## src/rtl/bcd_pkg.sv

```systemverilog
// Shared types and constants for the BCD-to-binary converter.
// Holds the FSM encoding, sizing constants and the range check.
package bcd_pkg;

    localparam int BCD_DIGITS = 3;
    localparam int BIN_W      = 8;
    localparam int WORK_W     = 20;
    localparam int BIN_MAX    = 255;

    typedef enum logic [2:0] {
        IDLE   = 3'd0,
        CHECK  = 3'd1,
        SHIFT  = 3'd2,
        ADJUST = 3'd3,
        DONE   = 3'd4
    } state_t;

    // Digits are {hundreds, tens, units}; flags non-BCD or out-of-range input.
    function automatic logic bcd_invalid(input logic [11:0] bcd);
        logic [9:0] value;
        logic       bad_digit;
        bad_digit = (bcd[11:8] > 4'd9) || (bcd[7:4] > 4'd9) || (bcd[3:0] > 4'd9);
        value = 10'(bcd[11:8]) * 10'd100 + 10'(bcd[7:4]) * 10'd10 + 10'(bcd[3:0]);
        return bad_digit || (value > 10'(BIN_MAX));
    endfunction

endpackage

```

## src/rtl/bcd_digit_adj.sv

```systemverilog
// One BCD nibble correction step for reverse double-dabble.
// Subtracts 3 when the nibble is 8 or more; cannot underflow.
module bcd_digit_adj (
    input  logic [3:0] din,
    output logic [3:0] dout
);

    assign dout = (din >= 4'd8) ? (din - 4'd3) : din;

endmodule

```

## src/rtl/bcd_bin_convert.sv

```systemverilog
// Three-digit BCD to 8-bit binary converter using reverse double-dabble.
// Eight shift/adjust pairs per conversion; out-of-range input reports err.
module bcd_bin_convert
    import bcd_pkg::*;
(
    input  logic             clk,
    input  logic             rst,
    input  logic             ena,
    input  logic [3:0]       fdig,
    input  logic [3:0]       sdig,
    input  logic [3:0]       tdig,
    output logic [BIN_W-1:0] bin_d_out,
    output logic             rdy,
    output logic             err,
    output logic             busy
);

    state_t state;
    state_t next;

    logic [WORK_W-1:0] work;
    logic [2:0]        cnt;
    logic              err_flag;
    logic [11:0]       adj;

    for (genvar g = 0; g < BCD_DIGITS; g++) begin : g_adj
        bcd_digit_adj u_adj (
            .din  (work[BIN_W + 4*g +: 4]),
            .dout (adj[4*g +: 4])
        );
    end

    always_ff @(posedge clk) begin
        if (rst) state <= IDLE;
        else     state <= next;
    end

    always_comb begin
        next = state;
        unique case (state)
            IDLE:    if (ena) next = CHECK;
            CHECK:   next = bcd_invalid(work[WORK_W-1:BIN_W]) ? DONE : SHIFT;
            SHIFT:   next = ADJUST;
            // Counter wraps to zero after the eighth shift.
            ADJUST:  next = (cnt != 3'd0) ? SHIFT : DONE;
            DONE:    next = IDLE;
            default: next = IDLE;
        endcase
    end

    always_ff @(posedge clk) begin
        if (rst) begin
            work      <= '0;
            cnt       <= '0;
            err_flag  <= 1'b0;
            bin_d_out <= '0;
            rdy       <= 1'b0;
            err       <= 1'b0;
            busy      <= 1'b0;
        end else begin
            rdy <= 1'b0;
            case (state)
                IDLE: begin
                    if (ena) begin
                        work     <= {tdig, sdig, fdig, {BIN_W{1'b0}}};
                        cnt      <= '0;
                        err_flag <= 1'b0;
                        busy     <= 1'b1;
                    end
                end
                CHECK: begin
                    err_flag <= bcd_invalid(work[WORK_W-1:BIN_W]);
                end
                SHIFT: begin
                    work <= work >> 1;
                    cnt  <= cnt + 3'd1;
                end
                ADJUST: begin
                    work <= {adj, work[BIN_W-1:0]};
                end
                DONE: begin
                    bin_d_out <= err_flag ? '0 : work[BIN_W-1:0];
                    err       <= err_flag;
                    rdy       <= 1'b1;
                    busy      <= 1'b0;
                end
                default: ;
            endcase
        end
    end

endmodule

```

## config.mk

```make
export PLATFORM = asap7
export DESIGN_NAME = bcd_bin_convert
export DESIGN_NICKNAME = d
export VERILOG_FILES = /design/src/rtl/bcd_pkg.sv /design/src/rtl/bcd_digit_adj.sv /design/src/rtl/bcd_bin_convert.sv
export SDC_FILE = /design/constraint.sdc
export NUM_CORES = 1
export LEC_CHECK = 0
export BUFFER_PORTS_ARGS = -buffer_cell BUFx2_ASAP7_75t_R
export CORE_ASPECT_RATIO = 0.6
export CORE_MARGIN = 1
export CORE_UTILIZATION = 45
export CORNER = WC
export DETAILED_ROUTE_END_ITERATION = 6
export PLACE_DENSITY = 0.75
export SETUP_SLACK_MARGIN = 40.0
export SYNTH_ARGS = -nofsm -noshare
export SYNTH_HDL_FRONTEND = slang
export SYNTH_SLANG_ARGS = --single-unit
```

## constraint.sdc

```tcl
# times in ps, capacitances in fF
create_clock -name clk -period 620 [get_ports clk]
set_clock_uncertainty 5 [all_clocks]
set_input_delay 124 -clock clk [delete_from_list [all_inputs] [get_ports clk]]
set_output_delay 124 -clock clk [all_outputs]
set_load 5 [all_outputs]
```

; Word level (Yosys, flattened, before mapping)
; Index checks and enable logic that the tools add are counted.
; Widths: inputs -> output; s select.
[totals]
register_bits = 38
in_bits = 15
out_inout_bits = 11
[classes]
n_addsub = 6
mul = 2
n_lt_le_gt_ge = 7
eq_ne = 8
muxes = 17
bitwise_logic = 1
reduce_logical = 16
[op_table]
columns = cell, n
row1 = $pmux 20 s3, 1
row2 = $mux 20, 1
row3 = $ge 4x4->1 const B, 3
row4 = $gt 4x4->1 const B, 3
row5 = $mux 3, 4
row6 = $mux 4, 3
row7 = $pmux 3 s4, 1
row8 = $reduce_and 3->1, 4
row9 = $sub 4x2->4 const B, 3
row10 = $add 10x4->10, 1
row11 = $add 10x8->10, 1
row12 = $gt 10x8->1 const B, 1
row13 = $mul 4x5->8 const B, 1
row14 = $mux 8, 1
row15 = $mul 4x3->7 const B, 1
row16 = $eq 3x2->1 const B, 2
row17 = $ne 2x1->1 const B, 3
row18 = $pmux 3 s2, 1
row19 = $reduce_and 2->1, 3
row20 = $reduce_bool 2->1, 3
row21 = $reduce_bool 3->1, 2
row22 = $pmux 1 s2, 2
row23 = $add 3x1->3 const B, 1
row24 = $eq 3x1->1 const B, 1
row25 = 6 further kinds, 10

; Longest topological paths before layout
; Gate-level depths: netlist (run 1).
[logic_depth]
word_depth = 7
mapped_depth = 11

; By module
; From an unflattened synthesis (run 1), not the netlist that was laid out.
[hier_totals]
cells_unflattened = 340
hier_area_um2 = 40.649
[by_module_without_submodules]
columns = module, n_inst, cells_per_inst, area_per_inst_um2, seq_area_each_um2
row1 = bcd_bin_convert, 1, 316, 37.981, 11.081
row2 = bcd_digit_adj, 3, 8, 0.889, 0.000

; Worst setup path after synthesis (run 1)
; No wires, ideal clock.
[synth_timing]
path_kind = register to register
startpoint = register work[12]
endpoint = register state[1]
setup_ps = 30.0
t_arrival_ps = 614.6
t_required_ps = 585.0
path_slack_ps = -29.6
path_stages_with_launch = 12
period_less_slack_ps = 649.6
cell_sequence = DFFHQNx1 -> BUFx2 -> XNOR2x2 -> FAx1 -> AO32x1 -> OAI21x1 -> MAJx2 -> AO21x1 -> AO211x2 -> AO221x1 -> OR4x1 -> OAI21x1
[synth_via]
elab_chain_cells = 7
elab_cells_between_ends = 10
[synth_rtl]
columns = element, line
row1 = start: declaration, bcd_bin_convert.sv:21  ; logic [WORK_W-1:0] work;
row2 = start signal: assignment, bcd_bin_convert.sv:65  ; work <= {tdig, sdig, fdig, {BIN_W{1'b0}}};
row3 = start signal: assignment, bcd_bin_convert.sv:75  ; work <= work >> 1;
row4 = start signal: assignment, bcd_bin_convert.sv:79  ; work <= {adj, work[BIN_W-1:0]};
row5 = $mul 4x3->7, bcd_pkg.sv:23  ; value = 10'(bcd[11:8]) * 10'd100 + 10'(bcd[7:4]) * 10'd10 + 10'(bcd[3:0]);
row6 = $add 10x8->10, bcd_pkg.sv:23
row7 = $add 10x4->10, bcd_pkg.sv:23
row8 = $gt 10x8->1, bcd_pkg.sv:24  ; return bad_digit || (value > 10'(BIN_MAX));
row9 = $logic_or 1x1->1 *, bcd_pkg.sv:24
row10 = $mux 3 *, bcd_bin_convert.sv:42  ; CHECK: next = bcd_invalid(work[WORK_W-1:BIN_W]) ? DONE : SHIFT;
row11 = $pmux 3 s4 *, bcd_bin_convert.sv:40  ; unique case (state)
row12 = end signal: assignment, bcd_bin_convert.sv:35  ; else state <= next;
row13 = end: declaration, bcd_bin_convert.sv:18  ; state_t state;
; Every way passes the cells marked *; elsewhere a longest branch is shown, timed or not.
; A chain may end at the register's enable or synchronous reset.

; Final worst setup path (run 1)
[layout_timing]
startpoint = register work[13]
endpoint = register state[1]
; The elaborated chain is that of the path after synthesis.

==> impl_metrics.toml, run 1 <==
[layout]
design_area_um2 = 45.9
area_growth_syn_to_layout_pct = 10.8
mostFrequentLayoutCell = "BUFx2"
final_nets = 398
drive_gt1_frac = 0.403
num_antenna_cells = 0
fillers = 459
final_cell_mix = "BUFx2 (46), DFFHQNx1 (37), AO21x1 (35), INVx1 (33), NAND2x1 (30)"

[routing]
drt_pass1_iterations = 4
wl_per_cell_um = 1.98
wirelength_um = 864
ant_nets = 0
vias = 3289
vias_per_cell = 7.54
first_iter_violations = 84
drc = 0

[timing]
setup_tns_ps = 0
rsz0062_at_grt = "yes"
worst-slew-pin-transition_ps = 174
hold_viol = 0
min_period_over_period = 0.956
finalSetupViolCount = 0
max_freq_ghz = 1.69
layout_min_cycle_time_ps = 592
slew_violations = 0
slew_headroom = 0.457

[grt]
grt_pass1_vias = 2909
grt_overflow = 0
grt_pass1_wl_mm = 1.38
grt_max_degree = 15
grt.total_usage = 0.0792

[pwr]
p_sw_frac = 0.382
share_seq_of_total_power = 0.280
power_leakage_nw = 581
power.internal_uw = 175
total_power_uw = 285
power_frac_comb = 0.539
power_frac_clock = 0.181
vdd_drop_max_uv = 1540
switchingPower_uw = 109
powerDensity_nw_per_um2 = 6200

[floorplanning]
core_um2 = 89.8
die_w_um = 14.4
ios = 26
die_h_um = 9.43
design.die.area_um2 = 136
start_util = 0.461
rows = 27

[placement]
hpwl_um = 674
place.gp.congestion = 0.606
portBuffers = 25
post_dp_cell_area_um2 = 44.1

[yosys]
synthArstFlopShare = 0
synth-main-ff-cell = "DFFHQNx1"
synth_cell_types = 34
yosys_warnings = 1
synth_nets = 372
synth_area_um2 = 41.4
synth-seq-cells = 38
avgSynthCellArea_um2 = 0.117
syn_inst = 355
yosysSeqAreaShare = 0.268

[clock_network]
ctsHoldBuffers = 0
cts_tree = "done"
htree_num_levels = 2
cts-root-buf = "BUFx4"
cts.sinks = 38
cts_made_buffers = 5
clock_latency_ps = 83
cts_buffer_depth = 2
clkTransAtPathRegs_ps = 36

[status]
status = "complete, no violations"

[critical_path]
cp.required_ps = 680
crit_path_end_kind = "flip-flop"
path_class = "reg2reg"
critPathLaunch = "work[13]$_SDFFE_PP0P_"
worst_setup_path_start_kind = "flip-flop"
crit_arrival_ps = 652
r2r-start = "work[13]$_SDFFE_PP0P_"
critPathMaxFanout = 5

[min_path]
hold_path_class = "in2reg"
worstHoldStart = "rst"

[job]
cap_violations = 0
-- metal layers --
| metal | GRT usage | vias to the layer above | wire length (um) |
|---|---|---|---|
| M7 | 0 | - | 0 |
| M6 | 0 | 0 | 0 |
| M5 | 0.0158 | 0 | 21 |
| M4 | 0.0253 | 29 | 98 |
| M3 | 0.129 | 231 | 351 |
| M2 | 0.215 | 1749 | 392 |
| M1 | - | 1280 | - |
-- stage by stage --
| step | utilization | std cells | hold WS (ps) | worst slack (ps) |
|---|---|---|---|---|
| after floorplan | - | 355 | 94.3 | 0.307 |
| after global placement | 0.491 | 422 | 96.8 | 10.9 |
| after detailed placement | 0.491 | 422 | 96.0 | 5.98 |
| after CTS | 0.511 | 435 | 93.6 | 32.5 |
| after global routing | 0.511 | 436 | 94.8 | 15.7 |
| final | 0.511 | 436 | 93.8 | 27.6 |
-- registers in the layout, summed over array words and instances (netlist names) --
signal / count
state: 3
err_flag: 1
busy: 1
rdy: 1
cnt: 3
err: 1
work: 20
bin_d_out: 8
-- synthesized netlist by cell type (3+ instances only) --
cell	instances	area, um2
OAI22x1	10	1.46
AOI21x1	7	0.816
AO22x1	3	0.394
DFFHQNx1	38	11.1
AND3x1	8	0.700
OR2x2	10	0.875
OA21x2	23	2.35
AO32x1	6	0.700
OA211x2	19	2.22
AO21x1	35	3.06
NAND2x1	30	2.62
INVx1	33	1.44
XNOR2x2	8	1.28
AND2x2	22	1.92
OAI21x1	6	0.700
OR3x1	27	2.36
NOR2x1	12	1.05
MAJx2	3	0.394
BUFx2	32	2.33
-- logic make-up after synthesis --
kind of cell	Yosys count	synth area share
buffers and inverters	66	0.0933
DFF	38	0.268
AOI/OAI and AO/OA	120	0.331
adders and majority gates	5	0.0194
xor gates and xnor gates	10	0.0387
and+or+nand+nor	116	0.250
-- power by group through the flow --
stage | Clock, mW | Sequential [mW] | Combinational, mW
floorplan | 0 | 0.0788 | 0.135
global placement | 0 | 0.0824 | 0.145
detailed placement | 0 | 0.0823 | 0.146
CTS | 0.0519 | 0.0796 | 0.151
global route | 0.0535 | 0.0804 | 0.160
finish | 0.0516 | 0.0797 | 0.153
-- timing repair --
action,in CTS,in global routing
pin swaps,4,3
hold endpoints to repair,0,0
gates resized for setup,2,0
setup endpoints to repair,3,3
setup buffers,5,1
-- worst paths after layout --
path / to / depth (start not counted) / slack (ps)
max reg2reg: state[1]$_SDFFE_PP0P_ / 10 / 28
max: state[1]$_SDFFE_PP0P_ / 10 / 28
min: work[10]$_SDFFE_PP0P_ / 2 / 94
min reg2reg: bin_d_out[2]$_SDFFE_PP0P_ / 2 / 97
-- cell type report --
type	count	area (um2)	share of cell area
Multi-Input combinational cell	251	26.5	0.577
Sequential cell	38	11.1	0.242
Timing Repair Buffer	52	4.05	0.0883
Tap cell	54	1.57	0.0343
Inverter	33	1.44	0.0314
Clock buffer	8	1.27	0.0276
-- worst max-delay path, stage by stage, from the launching register on --
cell      delay (ps)
DFFHQNx1         102
BUFx6f            39
OR3x1             47
OR3x1             50
OA211x2           69
AO32x1            48
AO21x1            40
AO211x2           41
AO221x1           44
OR4x1             65
OAI21x1           22
No activity file was read; power rests on OpenSTA's default activity.
==> run 2: changes to the inputs <==
--- a/config.mk
+++ b/config.mk
@@ -6,12 +6,14 @@
 export NUM_CORES = 1
 export LEC_CHECK = 0
 export BUFFER_PORTS_ARGS = -buffer_cell BUFx2_ASAP7_75t_R
+export CELL_PAD_IN_SITES_DETAIL_PLACEMENT = 1
+export CELL_PAD_IN_SITES_GLOBAL_PLACEMENT = 1
 export CORE_ASPECT_RATIO = 0.6
 export CORE_MARGIN = 1
-export CORE_UTILIZATION = 45
+export CORE_UTILIZATION = 43
 export CORNER = WC
 export DETAILED_ROUTE_END_ITERATION = 6
-export PLACE_DENSITY = 0.75
+export PLACE_DENSITY = 0.87
 export SETUP_SLACK_MARGIN = 40.0
 export SYNTH_ARGS = -nofsm -noshare
 export SYNTH_HDL_FRONTEND = slang
==> run 2 against run 1 <==
Against the previous run:
- critical endpoint unchanged
- core utilization shrank 1.5 points
- sequential power shrank 0.9%
- global-route usage grew 0.74 points
- flip-flop and latch count is the same
- count of clock-buffer cells in the layout shrank 3
- routed wire length grew 9.7%
- critical path type unchanged
- register-to-register slack gained 2 ps
- fmax grew 0.27%
- combinational power is essentially flat
==> impl_metrics.toml, run 2 (synthesis results as in run 1) <==
[placement]
hpwl_um = 753
place.gp.congestion = 0.580
place_inst = 428
portBuffers = 25

[timing]
finalSetupViolCount = 0
hold_viol = 0
worst-slew-pin-transition_ps = 169
rsz0062_at_grt = "yes"
max_freq_ghz = 1.69
slew_violations = 0
setup_tns_ps = 0
min_period_over_period = 0.953
slew_headroom = 0.472
layout_min_cycle_time_ps = 591

[layout]
regMostFlops = "work"
num_antenna_cells = 0
area_growth_syn_to_layout_pct = 10.4
instances_no_fill = 441
top_regs = "work (20), bin_d_out (8)"
final_cell_mix = "BUFx2 (52), DFFHQNx1 (38), AO21x1 (35), INVx1 (33), NAND2x1 (30)"
mostFrequentLayoutCell = "BUFx2"
final_nets = 403
largest_reg_flops = 20
drive_gt1_frac = 0.408

[clock_network]
htree_num_levels = 2
cts-root-buf = "BUFx4"
cts_tree = "done"
cts.sinks = 38
clkTransAtPathRegs_ps = 39
cts_buffer_depth = 2
cts_made_buffers = 5
clock_latency_ps = 83

[min_path]
hold_path_class = "in2reg"
whs_path_depth = 2

[critical_path]
path_class = "reg2reg"
path_buf_inv = 1
crit_chain = "BUFx6f > OR3x1 > OR3x1 > OA211x2 > AO32x1 > AO21x1 > AO211x2 > AO221x1 > OR4x1 > OAI21x1"
worst_path_largest_cell_delay_ps = 95
critPathMaxFanout = 5
worst_setup_path_start_kind = "flip-flop"
critPathTopFamily = "compound AO/OA/AOI/OAI gates"
critPathSlowestCell = "DFFHQNx1"
cp_num_cells = 10
crit_path_end_kind = "flip-flop"
crit_arrival_ps = 648
r2r_cells = 10
cp.required_ps = 677
crit_top_cell = "OR3x1"

[pwr]
powerDensity_nw_per_um2 = 5900
vdd_drop_max_uv = 1520
power_leakage_nw = 572

[grt]
grt_pass1_wl_mm = 1.52
grt.total_usage = 0.0866
grt_pass1_vias = 3097
grt_overflow = 0
grt_max_degree = 20

[floorplanning]
design.die.area_um2 = 141
core_um2 = 92.1
start_util = 0.450
ios = 26
die_w_um = 14.7
die_h_um = 9.60
rows = 27

[routing]
ant_nets = 0
drc = 0
vias_per_cell = 7.53
drt_pass1_iterations = 4
first_iter_violations = 59
wirelength_um = 948
wl_per_cell_um = 2.15
vias = 3319

[job]
cap_violations = 0

[status]
status = "complete, no violations"
-- run 2: per-stage QoR --
stage                     instance area [um2]  utilization  power (mW)  setup WS (ps)  hold slack (ps)
after floorplan                          41.5            -       0.214          0.307             94.3
after global placement                   44.4        0.482       0.230           23.6             96.9
after detailed placement                 44.4        0.482       0.233           10.9             95.9
after CTS                                45.6        0.495       0.268           28.7             91.2
after global routing                     45.7        0.496       0.279           12.9             94.2
final                                    45.7        0.496       0.270           29.2             93.0
-- run 2: area by class of cell --
class	instances	area, um2
fillers	658	46.4
multi-input cells	251	26.5
flip-flops and latches	38	11.1
repair buffers	57	4.37
well taps	54	1.57
inverters	33	1.44
clock buffers	5	0.510
clock inverters	3	0.248
-- run 2: timing repair --
item | in CTS | in global routing
gates cloned | 0 | 0
setup buffers | 4 | 1
resized for setup | 1 | 2
hold buffers | 0 | 0
pin swaps | 8 | 1
hold endpoints to repair | 0 | 0
endpoints found under the setup margin | 3 | 3
-- run 2: layer usage --
metal / up-vias / wire, um / track usage
M1: 1290 / - / -
M2: 1817 / 426 / 0.223
M3: 182 / 413 / 0.156
M4: 30 / 89 / 0.0239
M5: 0 / 20 / 0.0170
M6: 0 / 0 / 0
M7: - / 0 / 0
-- run 2: where the power goes --
group | total (mW) | switching, mW | internal, mW | leakage (nW)
clock network | 0.0347 | 0.0214 | 0.0133 | 12.1
logic | 0.156 | 0.0805 | 0.0750 | 461
registers | 0.0790 | 0.00971 | 0.0692 | 99.2
total | 0.270 | 0.112 | 0.158 | 572
-- run 2: final timing paths --
path / start / slack [ps] / endpoint
setup / recovery: work[12]$_SDFFE_PP0P_ / 29 / state[1]$_SDFFE_PP0P_
hold / removal: rst / 93 / work[10]$_SDFFE_PP0P_
setup reg to reg: work[12]$_SDFFE_PP0P_ / 29 / state[1]$_SDFFE_PP0P_
hold reg to reg: bin_d_out[5]$_SDFFE_PP0P_ / 97 / bin_d_out[5]$_SDFFE_PP0P_
==> run 3: changes to the inputs <==
--- a/config.mk
+++ b/config.mk
@@ -14,6 +14,7 @@
 export CORNER = WC
 export DETAILED_ROUTE_END_ITERATION = 6
 export PLACE_DENSITY = 0.87
+export RECOVER_POWER = 100
 export SETUP_SLACK_MARGIN = 40.0
 export SYNTH_ARGS = -nofsm -noshare
 export SYNTH_HDL_FRONTEND = slang
==> constraint.sdc (replaced) <==
# times in ps, capacitances in fF
create_clock -name clk -period 505 [get_ports clk]
set_clock_uncertainty 5 [all_clocks]
set_input_delay 101 -clock clk [delete_from_list [all_inputs] [get_ports clk]]
set_output_delay 101 -clock clk [all_outputs]
set_load 5 [all_outputs]
==> run 3 against run 2 <==
Against the previous run:
- the flow now finishes with violations (negative setup slack)
- largest cell class unchanged
- sequential share of layout area down 1.3 points
- cell count up 5.7%
- largest power group unchanged
- critical path depth up 1
- die area unchanged
- routed wire length up 9.3%
- fmax down 1.3%
- via count up 6.4%
- sequential power up 19%
==> impl_metrics.toml, run 3 (synthesis results as in run 1) <==
[status]
status = "complete, but fails checks"
violations = "negative setup slack"

[critical_path]
r2r_cells = 11
worst_setup_path_start_kind = "flip-flop"
r2r-start = "work[12]$_SDFFE_PP0P_"
cp.required_ps = 563
r2r_end = "state[1]$_SDFFE_PP0P_"
crit_chain = "BUFx2 > BUFx2 > AOI21x1 > OR3x1 > OA211x2 > AO32x1 > AO21x1 > AO211x2 > AO221x1 > OR4x1 > OAI21x1"
critPathTopFamily = "compound AO/OA/AOI/OAI gates"
path_class = "reg2reg"
path_buf_inv = 2
critPathMaxFanout = 5
crit_path_end_kind = "flip-flop"
crit_arrival_ps = 656
worst_path_largest_cell_delay_ps = 88
rrSetupSlack_ps = -94
crit_top_cell = "BUFx2"
critPathSlowestCell = "DFFHQNx1"

[clock_network]
cts-root-buf = "BUFx4"
cts.sinks = 38
cts_tree = "done"
clkTransAtPathRegs_ps = 37
htree_num_levels = 2
clock_latency_ps = 83
cts_buffer_depth = 2
cts_made_buffers = 5

[layout]
drive_gt1_frac = 0.447
area_growth_syn_to_layout_pct = 16.7
mostFrequentLayoutCell = "BUFx2"
final_cell_mix = "BUFx2 (65), DFFHQNx1 (38), AO21x1 (35), INVx1 (32), NAND2x1 (30)"
regMostFlops = "work"
largest_reg_flops = 20
top_regs = "work (20), bin_d_out (8)"
final_util = 0.524
num_antenna_cells = 0
instances_no_fill = 466
final_nets = 428

[pwr]
vdd_drop_max_uv = 2200
powerDensity_nw_per_um2 = 7650
power_leakage_nw = 633
total_power_uw = 370

[placement]
place.gp.congestion = 0.583
portBuffers = 25
place_inst = 452
hpwl_um = 812

[grt]
grt_overflow = 0
grt_pass1_vias = 3142
grt_pass1_wl_mm = 1.61
grt.total_usage = 0.0917
grt_max_degree = 20

[min_path]
hold_path_class = "in2reg"
whs_path_depth = 2
min_to = "work[10]$_SDFFE_PP0P_"
worstHoldStart = "rst"

[floorplanning]
start_util = 0.450
core_um2 = 92.1
ios = 26
rows = 27
design.die.area_um2 = 141
die_w_um = 14.7
die_h_um = 9.60

[routing]
ant_nets = 0
drc = 0
vias = 3530
wl_per_cell_um = 2.22
drt_pass1_iterations = 3
vias_per_cell = 7.58
wirelength_mm = 1.04
first_iter_violations = 66

[timing]
slew_headroom = 0.462
finalSetupViolCount = 3
max_freq_ghz = 1.67
layout_min_cycle_time_ps = 599
setup_tns_ps = -278
rsz0062_at_grt = "yes"
min_period_over_period = 1.19
hold_viol = 0
worst-slew-pin-transition_ps = 172
final.setup.worst_slack_ps = -93.6
slew_violations = 0

[job]
cap_violations = 0
[run 3: how the worst max path moves through the flow]
stage          slack (ps)                    end                  start  cells past startpoint
6_report              -94  state[1]$_SDFFE_PP0P_  work[12]$_SDFFE_PP0P_                     11
3_5_place_dp         -105  state[1]$_SDFFE_PP0P_  work[13]$_SDFFE_PP0P_                     11
4_1_cts               -96  state[1]$_SDFFE_PP0P_  work[12]$_SDFFE_PP0P_                     10
2_1_floorplan        -115  state[1]$_SDFFE_PP0P_  work[12]$_SDFFE_PP0P_                     11
5_1_grt              -111  state[1]$_SDFFE_PP0P_  work[14]$_SDFFE_PP0P_                     11
3_3_place_gp          -86  state[1]$_SDFFE_PP0P_  work[13]$_SDFFE_PP0P_                     11
[run 3: report_power, final]
group	switching, mW	internal [mW]
Clock	0.0246	0.0388
Combinational	0.108	0.103
Sequential	0.00927	0.0851
[run 3: final cells by class]
| cell class | count | area [um2] |
|---|---|---|
| fillers | 663 | 43.8 |
| multi-input cells | 251 | 26.5 |
| flip-flops and latches | 38 | 11.1 |
| repair buffers | 82 | 6.46 |
| well taps | 54 | 1.57 |
| inverters | 33 | 1.46 |
| clock buffers | 8 | 1.27 |
[run 3: repair_timing]
item                                    CTS  global route
hold buffers                              0             0
pin swaps                                 6             4
gates resized for setup                   1             2
setup buffers                             6             0
endpoints found under the setup margin    4             5
endpoints found under the hold margin     0             0
[run 3: through the flow]
step,setup slack [ps],area (um2),hold WS [ps]
4_1_cts,-96.0,48.3,68.5
3_5_place_dp,-105,46.5,97.2
6_report,-93.6,48.3,70.3
5_1_grt,-111,48.3,69.4
3_3_place_gp,-86.5,46.5,96.7
2_1_floorplan,-115,41.5,94.3
[run 3: routing by layer]
layer / vias up / global-route usage / routed length, um
M7: - / 0 / 0
M6: 0 / 0 / 0
M5: 0 / 0.0167 / 23
M4: 25 / 0.0256 / 123
M3: 228 / 0.163 / 456
M2: 1937 / 0.240 / 433
M1: 1340 / - / -
